## config.mk

```make
export PLATFORM = asap7
export DESIGN_NAME = vga_top
export DESIGN_NICKNAME = d
export VERILOG_FILES = /design/src/rtl/vga_pkg.sv /design/src/rtl/vga_sync.sv /design/src/rtl/vga_top.sv
export SDC_FILE = /design/constraint.sdc
export NUM_CORES = 1
export LEC_CHECK = 0
export ABC_CLOCK_PERIOD_IN_PS = 570
export BUFFER_PORTS_ARGS = -buffer_cell BUFx2_ASAP7_75t_R
export CORE_ASPECT_RATIO = 1.4
export CORE_MARGIN = 3
export CORE_UTILIZATION = 40
export CORNER = WC
export CTS_CLUSTER_SIZE = 40
export DETAILED_ROUTE_END_ITERATION = 12
export SYNTH_ARGS = -nofsm -noshare
export SYNTH_HDL_FRONTEND = slang
export SYNTH_HIERARCHICAL = 1
export SYNTH_MINIMUM_KEEP_SIZE = 0
export SYNTH_SLANG_ARGS = --single-unit
```

## constraint.sdc

```tcl
# times in ps, capacitances in fF
create_clock -name clk_i -period 570 [get_ports clk_i]
set_input_delay 85.5 -clock clk_i [delete_from_list [all_inputs] [get_ports clk_i]]
set_output_delay 85.5 -clock clk_i [all_outputs]
set_load 1 [all_outputs]
```

## src/rtl/vga_pkg.sv

```systemverilog
// rtl/vga_pkg.sv - shared VGA timing, colour and logo constants
package vga_pkg;

  typedef logic [9:0] coord_t;
  typedef enum logic {DIR_POS = 1'b0, DIR_NEG = 1'b1} dir_t;

  localparam int H_ACTIVE     = 640;
  localparam int H_SYNC_START = 656;
  localparam int H_SYNC_END   = 752;
  localparam int H_TOTAL      = 800;
  localparam int V_ACTIVE     = 480;
  localparam int V_SYNC_START = 490;
  localparam int V_SYNC_END   = 492;
  localparam int V_TOTAL      = 525;
  localparam int LOGO_SIZE    = 64;
  localparam int X_MAX        = 576;
  localparam int Y_MAX        = 416;

  localparam coord_t BORDER = 10'd4;

  localparam logic [5:0] WHITE    = 6'b111111;
  localparam logic [5:0] RED      = 6'b110000;
  localparam logic [5:0] BLUE     = 6'b000011;
  localparam logic [5:0] BG_GREEN = 6'b000100;
  localparam logic [5:0] BLACK    = 6'b000000;

endpackage

```

## src/rtl/vga_sync.sv

```systemverilog
// rtl/vga_sync.sv - horizontal/vertical counters with sync and active decode
module vga_sync #(
  parameter int H_ACTIVE     = vga_pkg::H_ACTIVE,
  parameter int H_SYNC_START = vga_pkg::H_SYNC_START,
  parameter int H_SYNC_END   = vga_pkg::H_SYNC_END,
  parameter int H_TOTAL      = vga_pkg::H_TOTAL,
  parameter int V_ACTIVE     = vga_pkg::V_ACTIVE,
  parameter int V_SYNC_START = vga_pkg::V_SYNC_START,
  parameter int V_SYNC_END   = vga_pkg::V_SYNC_END,
  parameter int V_TOTAL      = vga_pkg::V_TOTAL
) (
  input  logic            i_clk,
  input  logic            i_rst_n,
  output vga_pkg::coord_t o_h,
  output vga_pkg::coord_t o_v,
  output logic            o_active,
  output logic            o_hsync_raw,
  output logic            o_vsync_raw
);
  import vga_pkg::*;

  localparam coord_t H_LAST = coord_t'(H_TOTAL - 1);
  localparam coord_t V_LAST = coord_t'(V_TOTAL - 1);
  localparam coord_t H_ACT  = coord_t'(H_ACTIVE);
  localparam coord_t V_ACT  = coord_t'(V_ACTIVE);
  localparam coord_t H_SS   = coord_t'(H_SYNC_START);
  localparam coord_t H_SE   = coord_t'(H_SYNC_END);
  localparam coord_t V_SS   = coord_t'(V_SYNC_START);
  localparam coord_t V_SE   = coord_t'(V_SYNC_END);

  coord_t r_h;
  coord_t r_v;

  always_ff @(posedge i_clk or negedge i_rst_n) begin
    if (!i_rst_n) begin
      r_h <= '0;
      r_v <= '0;
    end else if (r_h == H_LAST) begin
      r_h <= '0;
      r_v <= (r_v == V_LAST) ? '0 : r_v + coord_t'(1);
    end else begin
      r_h <= r_h + coord_t'(1);
    end
  end

  assign o_h         = r_h;
  assign o_v         = r_v;
  assign o_active    = (r_h < H_ACT) && (r_v < V_ACT);
  assign o_hsync_raw = !((r_h >= H_SS) && (r_h < H_SE));
  assign o_vsync_raw = !((r_v >= V_SS) && (r_v < V_SE));

endmodule

```

## src/rtl/vga_top.sv

```systemverilog
// rtl/vga_top.sv - VGA bouncing-logo demo: bounce logic, logo pixel function, output registers
module vga_top #(
  parameter int H_ACTIVE     = vga_pkg::H_ACTIVE,
  parameter int V_ACTIVE     = vga_pkg::V_ACTIVE,
  parameter int LOGO_SIZE    = vga_pkg::LOGO_SIZE,
  parameter int H_SYNC_START = vga_pkg::H_SYNC_START,
  parameter int H_SYNC_END   = vga_pkg::H_SYNC_END,
  parameter int H_TOTAL      = vga_pkg::H_TOTAL,
  parameter int V_SYNC_START = vga_pkg::V_SYNC_START,
  parameter int V_SYNC_END   = vga_pkg::V_SYNC_END,
  parameter int V_TOTAL      = vga_pkg::V_TOTAL,
  parameter int X_MAX        = vga_pkg::X_MAX,
  parameter int Y_MAX        = vga_pkg::Y_MAX
) (
  input  logic       clk_i,
  input  logic       reset_i,
  output logic       hsync,
  output logic       vsync,
  output logic [5:0] rgb
);
  import vga_pkg::*;

  localparam coord_t H_LAST  = coord_t'(H_TOTAL - 1);
  localparam coord_t V_UPD   = coord_t'(V_ACTIVE - 1);
  localparam coord_t L_SIZE  = coord_t'(LOGO_SIZE);
  localparam coord_t L_INNER = coord_t'(LOGO_SIZE - 4);
  localparam coord_t X_LIM   = coord_t'(X_MAX);
  localparam coord_t Y_LIM   = coord_t'(Y_MAX);

  coord_t w_h, w_v, w_lx, w_ly, w_nx, w_ny;
  logic   w_active, w_hsync_raw, w_vsync_raw, w_update, w_in_logo;
  logic [5:0] w_pixel;

  coord_t r_x, r_y;
  dir_t   r_dx, r_dy;

  vga_sync #(
    .H_ACTIVE(H_ACTIVE), .H_SYNC_START(H_SYNC_START), .H_SYNC_END(H_SYNC_END), .H_TOTAL(H_TOTAL),
    .V_ACTIVE(V_ACTIVE), .V_SYNC_START(V_SYNC_START), .V_SYNC_END(V_SYNC_END), .V_TOTAL(V_TOTAL)
  ) u_sync (
    .i_clk(clk_i), .i_rst_n(reset_i), .o_h(w_h), .o_v(w_v),
    .o_active(w_active), .o_hsync_raw(w_hsync_raw), .o_vsync_raw(w_vsync_raw)
  );

  // Last pixel of the last active line: the logo moves only during vertical blanking.
  assign w_update = (w_h == H_LAST) && (w_v == V_UPD);
  assign w_nx     = (r_dx == DIR_POS) ? r_x + coord_t'(1) : r_x - coord_t'(1);
  assign w_ny     = (r_dy == DIR_POS) ? r_y + coord_t'(1) : r_y - coord_t'(1);

  always_ff @(posedge clk_i or negedge reset_i) begin
    if (!reset_i) begin
      r_x  <= '0;
      r_y  <= '0;
      r_dx <= DIR_POS;
      r_dy <= DIR_POS;
    end else if (w_update) begin
      r_x <= w_nx;
      r_y <= w_ny;
      if (w_nx == X_LIM || w_nx == '0) r_dx <= (r_dx == DIR_POS) ? DIR_NEG : DIR_POS;
      if (w_ny == Y_LIM || w_ny == '0) r_dy <= (r_dy == DIR_POS) ? DIR_NEG : DIR_POS;
    end
  end

  function automatic logic [5:0] logo_pixel(input coord_t lx, input coord_t ly);
    if (lx < BORDER || lx >= L_INNER || ly < BORDER || ly >= L_INNER) return WHITE;
    return (lx[3] ^ ly[3]) ? BLUE : RED;
  endfunction

  // Pixels left of / above the logo wrap to large unsigned offsets and fall outside.
  assign w_lx      = w_h - r_x;
  assign w_ly      = w_v - r_y;
  assign w_in_logo = (w_lx < L_SIZE) && (w_ly < L_SIZE);
  assign w_pixel   = !w_active ? BLACK : (w_in_logo ? logo_pixel(w_lx, w_ly) : BG_GREEN);

  always_ff @(posedge clk_i or negedge reset_i) begin
    if (!reset_i) begin
      hsync <= 1'b1;
      vsync <= 1'b1;
      rgb   <= BLACK;
    end else begin
      hsync <= w_hsync_raw;
      vsync <= w_vsync_raw;
      rgb   <= w_pixel;
    end
  end

endmodule

```

Word level (Yosys, flattened, before mapping)
Index checks and enable logic that the tools add are counted.
- bits in registers: 50
- input port bits: 2
- output and inout port bits: 8
- $add $sub $neg: 8
- magnitude comparators: 12
- equal/unequal tests: 5
- muxes and demuxes: 12
- bitwise operators: 1
- reduce and logical (&&, ||, !) cells: 16
- operator list (kind ; count):
    10-bit by 1-bit adder with 10-bit output, second input constant ; 4
    10-bit 2-to-1 mux ; 4
    10-bit == test, second input constant ; 3
    6-bit 2-to-1 mux ; 5
    10-bit by 9-bit == test with 1-bit output, second input constant ; 2
    10-bit by 6-bit greater-or-equal comparator with 1-bit output, second input constant ; 2
    10-bit logical NOT ; 2
    10-bit less-than comparator, second input constant ; 2
    10-bit by 3-bit less-than comparator with 1-bit output, second input constant ; 2
    10-bit by 7-bit less-than comparator with 1-bit output, second input constant ; 2
    10-bit by 9-bit less-than comparator with 1-bit output, second input constant ; 2
    10-bit by 1-bit subtractor with 10-bit output, second input constant ; 2
    10-bit subtractor ; 2
    10-bit greater-or-equal comparator, second input constant ; 1
    10-bit by 9-bit greater-or-equal comparator with 1-bit output, second input constant ; 1
    1-bit logical AND ; 5
    1-bit logical OR ; 5
    2-bit AND reduction ; 2
    1-bit 2-to-1 mux ; 3
    1-bit logical NOT ; 2
    1-bit XOR ; 1

Longest topological paths before layout
Gate-level depths: netlist (run 1).
- depth after elaboration: 9
- gate-level depth with buffers: 12
- mapped depth without buffers: 10

Hierarchy
Netlist (run 1), hierarchy kept.
- by module, submodules not included (module ; instances ; cells each ; area an instance (sq um) ; sequential area each (sq um)):
    vga_top ; 1 ; 372 ; 48.099 ; 10.614
    vga_sync ; 1 ; 110 ; 16.169 ; 7.582

Worst setup path before layout (run 1)
Ideal clock, no wire load.
- path type: flip-flop to flip-flop
- start: reg r_dx
- end: reg r_dx
- setup time: 34.0 ps
- arrival time: 623.4 ps
- path slack: -87.4 ps
- cell stages (with the launch flop): 13
- period minus slack after synthesis: 657.4 ps
- path through: DFFASRHQNx1 -> BUFx2 -> INVx1 -> FAx1 -> BUFx2 -> OR4x1 -> NAND2x1 -> AND5x1 -> AO21x1 -> XNOR2x2 -> OR4x1 -> NAND2x1 -> OA21x2
- longest elaborated chain between the ends: 4
- ends and longest elaborated chain (item ; line ; source):
    start: declaration ; vga_top.sv:35 ; dir_t r_dx, r_dy;
    start signal: assignment ; vga_top.sv:59 ; if (w_nx == X_LIM || w_nx == '0) r_dx <= (r_dx == DIR_POS) ? DIR_NEG : DIR_POS;
    10-bit 2-to-1 mux ; vga_top.sv:47 ; assign w_nx = (r_dx == DIR_POS) ? r_x + coord_t'(1) : r_x - coord_t'(1);
    10-bit == test or 10-bit logical NOT (tied branches) ; vga_top.sv:59 ;
    1-bit logical OR ; vga_top.sv:59 ;
    2-bit AND reduction (no line) ; - ;
Several ways; a longest one is shown, not always the timed one.
A chain may end at the register's enable or synchronous reset.

Worst setup path after layout (run 1)
- start: reg u_sync.r_v[5] (netlist: u_sync/o_v[5])
- end: reg rgb[1]
- longest elaborated chain between the ends: 8
- ends and longest elaborated chain (item ; line ; source):
    start: declaration ; vga_sync.sv:32 ; coord_t r_v;
    start signal: assignment ; vga_sync.sv:40 ; r_v <= (r_v == V_LAST) ? '0 : r_v + coord_t'(1);
    10-bit subtractor ; vga_top.sv:71 ; assign w_ly = w_v - r_y;
    10-bit by 3-bit less-than comparator with 1-bit output ; vga_top.sv:65 ; if (lx < BORDER || lx >= L_INNER || ly < BORDER || ly >= L_INNER) return WHITE;
    1-bit logical OR (2 in a row) ; vga_top.sv:65 ;
    1-bit 2-to-1 mux ; vga_top.sv:65 ;
    6-bit 2-to-1 mux ; vga_top.sv:66 ; return (lx[3] ^ ly[3]) ? BLUE : RED;
    6-bit 2-to-1 mux ; vga_top.sv:73 ; assign w_pixel = !w_active ? BLACK : (w_in_logo ? logo_pixel(w_lx, w_ly) : BG_GREEN);
    6-bit 2-to-1 mux * ; vga_top.sv:73 ;
    end signal: assignment ; vga_top.sv:83 ; rgb <= w_pixel;
    end: declaration ; vga_top.sv:19 ; output logic [5:0] rgb
Mark *: on every way between the ends. The rest lies on a longest branch, timed or not.

==> results of run 1 <==
[repair_timing]
item                                    in CTS  in global routing
gates resized for setup                      0                  7
setup buffers                                0                  5
endpoints found under the setup margin       0                  5
[registers in the layout, summed over array words and instances (netlist names)]
name	cells
r_y	10
r_x	10
rgb	4
u_sync/o_v	10
vsync	1
u_sync/o_h	10
r_dx	1
hsync	1
r_dy	1
[worst register-to-register path: cells and delay by family, from the launching register on]
| kind | cells | stage delay [ps] |
|---|---|---|
| and+or+nand+nor | 4 | 247 |
| buffers and inverters | 1 | 22 |
| AOI/OAI and AO/OA | 2 | 87 |
| DFF | 1 | 108 |
| xor gates and xnor gates | 2 | 77 |
[placed cells by master, fill, tap and decap left out, types with 3 or more instances in the layout]
cell	count
AND4x1	20
OR4x1	12
AND5x1	8
INVx2	9
TIEHIx1	48
MAJx2	6
AO31x2	3
OR3x1	18
OR4x2	5
OAI21x1	9
XNOR2x2	42
AOI21x1	6
OA211x2	10
OA21x2	27
NOR2x1	18
AO21x1	21
OR5x2	3
AND2x2	24
INVx1	44
DFFASRHQNx1	48
XNOR2x1	6
NOR3x1	4
NAND2x1	23
AND3x1	22
BUFx3	10
OR5x1	6
XOR2x2	22
BUFx2	70
OR2x2	10
BUFx4	5
[report_power, final]
| group | switching (mW) | internal [mW] |
|---|---|---|
| clock network | 0.0287 | 0.0149 |
| logic | 0.00336 | 0.000185 |
| registers | 0 | 0.0464 |
| total | 0.0320 | 0.0615 |
[kinds of logic (layout without fill, tap and decap cells)]
logic type	count (synthesis)	after routing	share of synthesized area (%)
DFF	48	48	28.3
AOI/OAI and AO/OA	91	91	16.4
other	2	48	0.136
buffers and inverters	83	144	8.37
adders and majority gates	8	8	1.86
xor gates and xnor gates	70	70	17.6
and+or+nand+nor	180	180	27.4
[cell type report]
type	count	area (um2)
Inverter	54	2.55
Tie cell	48	2.10
Tap cell	108	3.15
Sequential cell	48	18.2
Clock buffer	5	0.510
Fill cell	824	81.4
Clock inverter	3	0.277
Timing Repair Buffer	82	6.24
Multi-Input combinational cell	349	40.7
[worst paths after layout]
path | start | end
max | u_sync/o_v[5]$_DFFE_PN0P_ | rgb[1]$_DFF_PN0_
min | reset_i | u_sync/o_v[6]$_DFFE_PN0P_
max reg2reg | u_sync/o_v[5]$_DFFE_PN0P_ | rgb[1]$_DFF_PN0_
min reg2reg | u_sync/o_h[0]$_DFF_PN0_ | u_sync/o_h[0]$_DFF_PN0_
max in group asynchronous | reset_i | r_y[4]$_DFFE_PN0P_
min in group clk_i | u_sync/o_h[0]$_DFF_PN0_ | u_sync/o_h[0]$_DFF_PN0_
[routing by layer]
metal | vias to the layer above | global-route usage (%)
M4 | 13 | 0.442
M5 | 0 | 1.05
M6 | 0 | 0
M1 | 1821 | -
M2 | 2658 | 8.77
M3 | 156 | 10.9
M7 | - | 0
==> results.sh, run 1 <==
export IMPL_syn_avg_cell_area_um2=0.133
export IMPL_crit_required_ps=637
export IMPL_antenna_cells=0
export IMPL_ys_ff_latch=48
export IMPL_grt_overflow_total=0
export IMPL_crit_type="flip-flop to flip-flop"
export IMPL_port_buffers=9
export IMPL_htreeDepth=2
export IMPL_ios=10
export IMPL_die_x_um=16.7
export IMPL_powerDensity_mw_per_mm2=1280
export IMPL_peakVddDrop_mv=0.777
export IMPL_stdcell_count=697
export IMPL_initial_core_util_pct=41.4
export IMPL_min_period_ps=562
export IMPL_ant_nets=0
export IMPL_seq_area_frac_synth_pct=28.3
export IMPL_synth_common_cells="INVx1, DFFASRHQNx1, XNOR2x2"
export IMPL_slowest_stage="DFFASRHQNx1"
export IMPL_crit_chain="INVx2 -> XNOR2x2 -> OR5x1 -> OA211x2 -> OR3x1 -> XNOR2x1 -> AND5x1 -> AND3x2 -> OA21x2"
export IMPL_max_stage_delay_ps=108
export IMPL_tns_ps=0
export IMPL_fin_skew_ps=5.91
export IMPL_synth_area_um2=64.3
export IMPL_drt_wirelength_per_cell_um=1.89
export IMPL_viasPerCell=6.67
export IMPL_slew_headroom_pct=36.0
export IMPL_netlist_cell_type_count=46
export IMPL_crit_buf_inv=1
export IMPL_routed_via_count=4648
export IMPL_route_top_layer_used="M5"
export IMPL_grt_pass1_vias=4328
export IMPL_tritoncts="done"
export IMPL_grt_pass1_wl_um=2100
export IMPL_cp_depth=9
export IMPL_drv_cap=0
export IMPL_async_flop_share_pct=100
export IMPL_synth_cells=482
export IMPL_drt_initial_drc_count=52
export IMPL_grt_max_degree=30
export IMPL_cts_root_buf="BUFx4"
export IMPL_setup_viol=0
export IMPL_gp_congestion=0.531
export IMPL_grt_usage_pct=4.47
export IMPL_clk_pin_slew_ps=47
export IMPL_dieArea_um2=351
export IMPL_crit_path_max_fanout=3
export IMPL_fp_dieH_um=21.0
export IMPL_start_kind="flip-flop"
export IMPL_dp_slack_ps=7.76
export IMPL_m4WireLength_um=47
export IMPL_slew_violations=0
export IMPL_netlist_area_leader_share_pct=28.3
export IMPL_post_route_util_pct=47.5
export IMPL_wl_m2_um=476
export IMPL_ys_warn_count=33
export IMPL_drc=0
export IMPL_p_leak_nw=1070
export IMPL_cts_made_buffers=5
export IMPL_fmax_ghz=1.78
export IMPL_holdWs_ps=26.3
export IMPL_drive_above_1_share_pct=44.8
export IMPL_synth_area_leader_cell="DFFASRHQNx1"
export IMPL_placementRows=54
export IMPL_hold_violations=0
export IMPL_clock_latency_ps=87
export IMPL_worst_hold_path_type="input port to async pin"
export IMPL_m3RoutedLength_um=775
export IMPL_status="completed"
export IMPL_r2r_slack_ps=8
export IMPL_clock_sinks=48
export IMPL_first_pass_iters=3
export IMPL_total_power_mw=0.0946
export IMPL_cts_buffer_depth=2
export IMPL_core_um2=155
export IMPL_synth_area_leaders="DFFASRHQNx1, XNOR2x2, XOR2x2"
export IMPL_dpl_hpwl_um=1080
export IMPL_crit_arrival_ps=629
export IMPL_ys_flop_type="DFFASRHQNx1"
export IMPL_worstSetupEndpointType="flip-flop"
export IMPL_cp_top_family="simple AND/OR/NAND/NOR gates"
export IMPL_setup_ws_ps=7.94
export IMPL_fin_crit_sh_pct=98.6
export IMPL_dpl_cell_count=684
export IMPL_syn2layout_area_growth_pct=14.7
export IMPL_wl_um=1320
export IMPL_tightest_slew_ps=205
export IMPL_yosysMostFrequentCell="INVx1"
export IMPL_stdcell_area_um2=73.7
export IMPL_post_dp_cell_area_um2=72.4
export IMPL_rsz0062_at_grt="true"
export IMPL_postCtsHoldBufs=0
export IMPL_fin_nets=592
export IMPL_r2r_cells=9
Power figures use the tool's default switching activity.
==> inputs of run 2 (changes only) <==
--- a/config.mk
+++ b/config.mk
@@ -5,7 +5,7 @@
 export SDC_FILE = /design/constraint.sdc
 export NUM_CORES = 1
 export LEC_CHECK = 0
-export ABC_CLOCK_PERIOD_IN_PS = 570
+export ABC_CLOCK_PERIOD_IN_PS = 710
 export BUFFER_PORTS_ARGS = -buffer_cell BUFx2_ASAP7_75t_R
 export CORE_ASPECT_RATIO = 1.4
 export CORE_MARGIN = 3
==> constraint.sdc (replaced) <==
# times in ps, capacitances in fF
create_clock -name clk_i -period 710 [get_ports clk_i]
set_input_delay 106.5 -clock clk_i [delete_from_list [all_inputs] [get_ports clk_i]]
set_output_delay 106.5 -clock clk_i [all_outputs]
set_load 1 [all_outputs]
==> results.sh, run 2 (synthesis gave the netlist of run 1 again) <==
export IMPL_status="completed"
export IMPL_clock_sinks=48
export IMPL_clock_latency_ps=88
export IMPL_dieArea_um2=351
export IMPL_final_cell_mix="INVx1, DFFASRHQNx1, TIEHIx1"
export IMPL_cp_top_family="simple AND/OR/NAND/NOR gates"
export IMPL_drive_above_1_share_pct=37.2
export IMPL_core_um2=155
export IMPL_crit_buf_inv=1
export IMPL_fin_crit_sh_pct=89.5
export IMPL_cts_made_buffers=5
export IMPL_routed_via_count=4479
export IMPL_worst_hold_path_type="input port to async pin"
export IMPL_post_route_util_pct=44.6
export IMPL_powerDensity_mw_per_mm2=1090
export IMPL_grt_pass1_vias=4184
export IMPL_htreeDepth=2
export IMPL_dpl_hpwl_um=973
export IMPL_cts_root_buf="BUFx4"
export IMPL_rsz0062_at_grt="false"
export IMPL_ios=10
export IMPL_first_pass_iters=4
export IMPL_max_stage_delay_ps=121
export IMPL_clk_pin_slew_ps=46
export IMPL_drt_initial_drc_count=69
export IMPL_peakVddDrop_mv=0.603
export IMPL_antenna_cells=0
export IMPL_grt_usage_pct=4.28
export IMPL_total_power_mw=0.0757
export IMPL_placementRows=54
export IMPL_min_period_ps=636
export IMPL_drc=0
export IMPL_tightest_slew_ps=166
export IMPL_crit_path_max_fanout=7
export IMPL_die_x_um=16.7
export IMPL_wl_um=1240
export IMPL_syn2layout_area_growth_pct=7.55
export IMPL_grt_max_degree=34
export IMPL_fmax_ghz=1.57
export IMPL_crit_arrival_ps=702
export IMPL_slowest_stage="DFFASRHQNx1"
export IMPL_gp_congestion=0.572
export IMPL_initial_core_util_pct=41.4
export IMPL_drv_cap=0
export IMPL_fin_nets=535
export IMPL_num_fill_cells=810
export IMPL_grt_overflow_total=0
export IMPL_slew_violations=0
export IMPL_slew_headroom_pct=48.0
export IMPL_cts_setup_buffers=0
export IMPL_holdWs_ps=26.5
export IMPL_crit_required_ps=776
export IMPL_ant_nets=0
export IMPL_worstSetupEndpointType="flip-flop"
export IMPL_p_leak_nw=939
export IMPL_busiest_layer="M3"
export IMPL_postCtsHoldBufs=0
export IMPL_m2_usage_pct=8.75
export IMPL_m3RoutedLength_um=703
export IMPL_gr_usage_m3_pct=10.0
export IMPL_post_cts_resized=0
export IMPL_setup_viol=0
export IMPL_cts_buffer_depth=2
export IMPL_fin_skew_ps=7.55
export IMPL_layout_commonest_cell="INVx1"
export IMPL_viasPerCell=7.00
export IMPL_m4WireLength_um=62
export IMPL_port_buffers=9
export IMPL_fp_dieH_um=21.0
export IMPL_drt_wirelength_per_cell_um=1.94
export IMPL_hold_violations=0
export IMPL_grt_pass1_wl_um=2030
export IMPL_crit_chain="INVx1 -> XNOR2x2 -> OR5x1 -> OA211x2 -> OR3x1 -> XNOR2x1 -> AND5x1 -> AND3x2 -> OA21x2"
export IMPL_crit_type="flip-flop to flip-flop"
export IMPL_wl_m2_um=450
export IMPL_use_m4_pct=0.487
export IMPL_tns_ps=0
export IMPL_tritoncts="done"
export IMPL_start_kind="flip-flop"
[run 2: layer usage]
metal,vias up,share of wire [%]
M1,1706,-
M2,2555,36
M3,198,57
M4,20,5.0
M5,0,1.8
M6,0,0
M7,-,0
[run 2: final timing paths]
check                                     startpoint                      end  slack [ps]  depth (start not counted)
max in group asynchronous                    reset_i          hsync$_DFF_PN1_         540                          2
max reg2reg                u_sync/o_v[3]$_DFFE_PN0P_         rgb[1]$_DFF_PN0_          74                          9
min reg2reg                  u_sync/o_h[0]$_DFF_PN0_  u_sync/o_h[0]$_DFF_PN0_          98                          0
min in group clk_i           u_sync/o_h[0]$_DFF_PN0_  u_sync/o_h[0]$_DFF_PN0_          98                          0
min                                          reset_i       r_y[7]$_DFFE_PN0P_          27                          1
max                        u_sync/o_v[3]$_DFFE_PN0P_         rgb[1]$_DFF_PN0_          74                          9
[run 2: cell type report]
class / instances / area [um2] / area share, %
inverters: 54 / 2.39 / 3.46
clock inverters: 3 / 0.277 / 0.401
repair buffers: 25 / 1.90 / 2.74
tie cells: 48 / 2.10 / 3.04
flip-flops and latches: 48 / 18.2 / 26.3
well taps: 108 / 3.15 / 4.56
multi-input cells: 349 / 40.6 / 58.7
clock buffers: 5 / 0.510 / 0.738
[run 2: metrics by stage]
stage / cell area, um2 / setup slack [ps] / cells
floorplan: 66.3 / 52.6 / 528
global placement: 68.3 / 88.2 / 632
detailed placement: 68.3 / 79.0 / 632
CTS: 69.1 / 76.2 / 640
global route: 69.1 / 59.2 / 640
finish: 69.1 / 74.3 / 640
[run 2: power breakdown]
group | leakage [nW] | total (mW) | switching, mW | internal [mW]
combinational | 829 | 0.00377 | 0.00272 | 0.000218
sequential | 97.8 | 0.0373 | 0 | 0.0372
clock | 12.8 | 0.0346 | 0.0226 | 0.0120
==> inputs of run 3 (changes only) <==
--- a/config.mk
+++ b/config.mk
@@ -7,12 +7,16 @@
 export LEC_CHECK = 0
 export ABC_CLOCK_PERIOD_IN_PS = 710
 export BUFFER_PORTS_ARGS = -buffer_cell BUFx2_ASAP7_75t_R
+export CELL_PAD_IN_SITES_DETAIL_PLACEMENT = 0
+export CELL_PAD_IN_SITES_GLOBAL_PLACEMENT = 2
 export CORE_ASPECT_RATIO = 1.4
 export CORE_MARGIN = 3
 export CORE_UTILIZATION = 40
 export CORNER = WC
+export CTS_BUF_LIST = BUFx4_ASAP7_75t_R BUFx8_ASAP7_75t_R
 export CTS_CLUSTER_SIZE = 40
 export DETAILED_ROUTE_END_ITERATION = 12
+export PLACE_DENSITY_LB_ADDON = 0.1
 export SYNTH_ARGS = -nofsm -noshare
 export SYNTH_HDL_FRONTEND = slang
 export SYNTH_HIERARCHICAL = 1
==> results.sh, run 3 (synthesis gave the netlist of run 1 again) <==
export IMPL_grt_overflow_total=0
export IMPL_clock_latency_ps=85
export IMPL_total_power_mw=0.0742
export IMPL_powerDensity_mw_per_mm2=1070
export IMPL_start_kind="flip-flop"
export IMPL_gp_congestion=0.554
export IMPL_crit_arrival_ps=703
export IMPL_layout_commonest_cell="INVx1"
export IMPL_antenna_cells=0
export IMPL_tightest_slew_ps=198
export IMPL_peakVddDrop_mv=0.522
export IMPL_fin_nets=537
export IMPL_first_pass_iters=4
export IMPL_slew_violations=0
export IMPL_cts_buffer_depth=2
export IMPL_worstSetupEndpointType="flip-flop"
export IMPL_routed_via_count=4419
export IMPL_stdcell_count=642
export IMPL_dpl_hpwl_um=1040
export IMPL_drt_initial_drc_count=77
export IMPL_holdWs_ps=46.5
export IMPL_core_um2=155
export IMPL_drt_wirelength_per_cell_um=2.04
export IMPL_cts_made_buffers=5
export IMPL_drc=0
export IMPL_crit_type="flip-flop to flip-flop"
export IMPL_final_cell_mix="INVx1, DFFASRHQNx1, TIEHIx1"
export IMPL_clock_sinks=48
export IMPL_hold_violations=0
export IMPL_r2r_start="u_sync/o_v[3]$_DFFE_PN0P_"
export IMPL_grt_pass1_wl_um=2050
export IMPL_drive_above_1_share_pct=37.5
export IMPL_wl_um=1310
export IMPL_worst_hold_path_type="input port to async pin"
export IMPL_rsz0062_at_grt="false"
export IMPL_htreeDepth=2
export IMPL_postCtsHoldBufs=0
export IMPL_post_cts_resized=0
export IMPL_crit_path_max_fanout=7
export IMPL_grt_usage_pct=4.42
export IMPL_die_x_um=16.7
export IMPL_dpl_cell_count=634
export IMPL_ant_nets=0
export IMPL_status="completed"
export IMPL_setup_viol=0
export IMPL_slew_headroom_pct=38.3
export IMPL_grt_max_degree=27
export IMPL_cts_root_buf="BUFx4"
export IMPL_tritoncts="done"
export IMPL_initial_core_util_pct=41.4
export IMPL_tns_ps=0
export IMPL_syn2layout_area_growth_pct=7.60
export IMPL_crit_required_ps=772
export IMPL_cts_setup_buffers=0
export IMPL_fin_skew_ps=6.10
export IMPL_grt_pass1_vias=4125
export IMPL_fin_crit_sh_pct=90.2
export IMPL_dieArea_um2=351
export IMPL_startpoint="u_sync/o_v[3]$_DFFE_PN0P_"
export IMPL_placementRows=54
export IMPL_viasPerCell=6.88
export IMPL_min_period_ps=641
export IMPL_fmax_ghz=1.56
export IMPL_ios=10
export IMPL_p_leak_nw=940
export IMPL_port_buffers=9
export IMPL_fp_dieH_um=21.0
export IMPL_clk_pin_slew_ps=42
export IMPL_drv_cap=0
## run 3: metrics by stage
| step | setup WS, ps | cell area, um2 | util, % |
|---|---|---|---|
| after global routing | 54.6 | 69.2 | 44.6 |
| final | 69.4 | 69.2 | 44.6 |
| after global placement | 85.7 | 68.4 | 44.1 |
| after detailed placement | 75.6 | 68.4 | 44.1 |
| after CTS | 72.1 | 69.2 | 44.6 |
| after floorplan | 52.6 | 66.3 | - |
## run 3: cell type report
| type | count | area, um2 |
|---|---|---|
| Fill cell | 854 | 85.9 |
| Tap cell | 108 | 3.15 |
| Sequential cell | 48 | 18.2 |
| Clock inverter | 2 | 0.131 |
| Timing Repair Buffer | 27 | 1.97 |
| Multi-Input combinational cell | 349 | 40.6 |
| Inverter | 54 | 2.39 |
| Clock buffer | 6 | 0.612 |
| Tie cell | 48 | 2.10 |
## run 3: path summary, 6_finish.rpt
path / to / slack [ps] / depth (start not counted)
worst max-delay path: rgb[1]$_DFF_PN0_ / 69 / 9
worst max register to register: rgb[1]$_DFF_PN0_ / 69 / 9
worst min register to register: u_sync/o_h[0]$_DFF_PN0_ / 97 / 0
worst min-delay path: r_dy$_DFFE_PN0P_ / 47 / 1
max in group asynchronous: r_x[3]$_DFFE_PN0P_ / 489 / 2
min in group clk_i: u_sync/o_h[0]$_DFF_PN0_ / 97 / 0
## run 3: critical path, stage by stage, from the launching register on
cell	delay [ps]
DFFASRHQNx1	119
INVx1	69
XNOR2x2	72
OR5x1	84
OA211x2	55
OR3x1	53
XNOR2x1	20
AND5x1	61
AND3x2	50
OA21x2	34
## run 3: metal layers
layer  track usage [%]  wire length (um)  up-vias
M1                   -                 -     1710
M2                9.33               511     2531
M3                10.0               709      162
M4               0.741                64       16
M5               0.993                21        0
M6                   0                 0        0
M7                   0                 0        -
## run 3: power breakdown
group	switching (mW)	internal [mW]	leakage, nW	total [mW]
sequential	0	0.0373	97.8	0.0374
clock	0.0204	0.0127	11.7	0.0331
combinational	0.00269	0.000120	831	0.00364
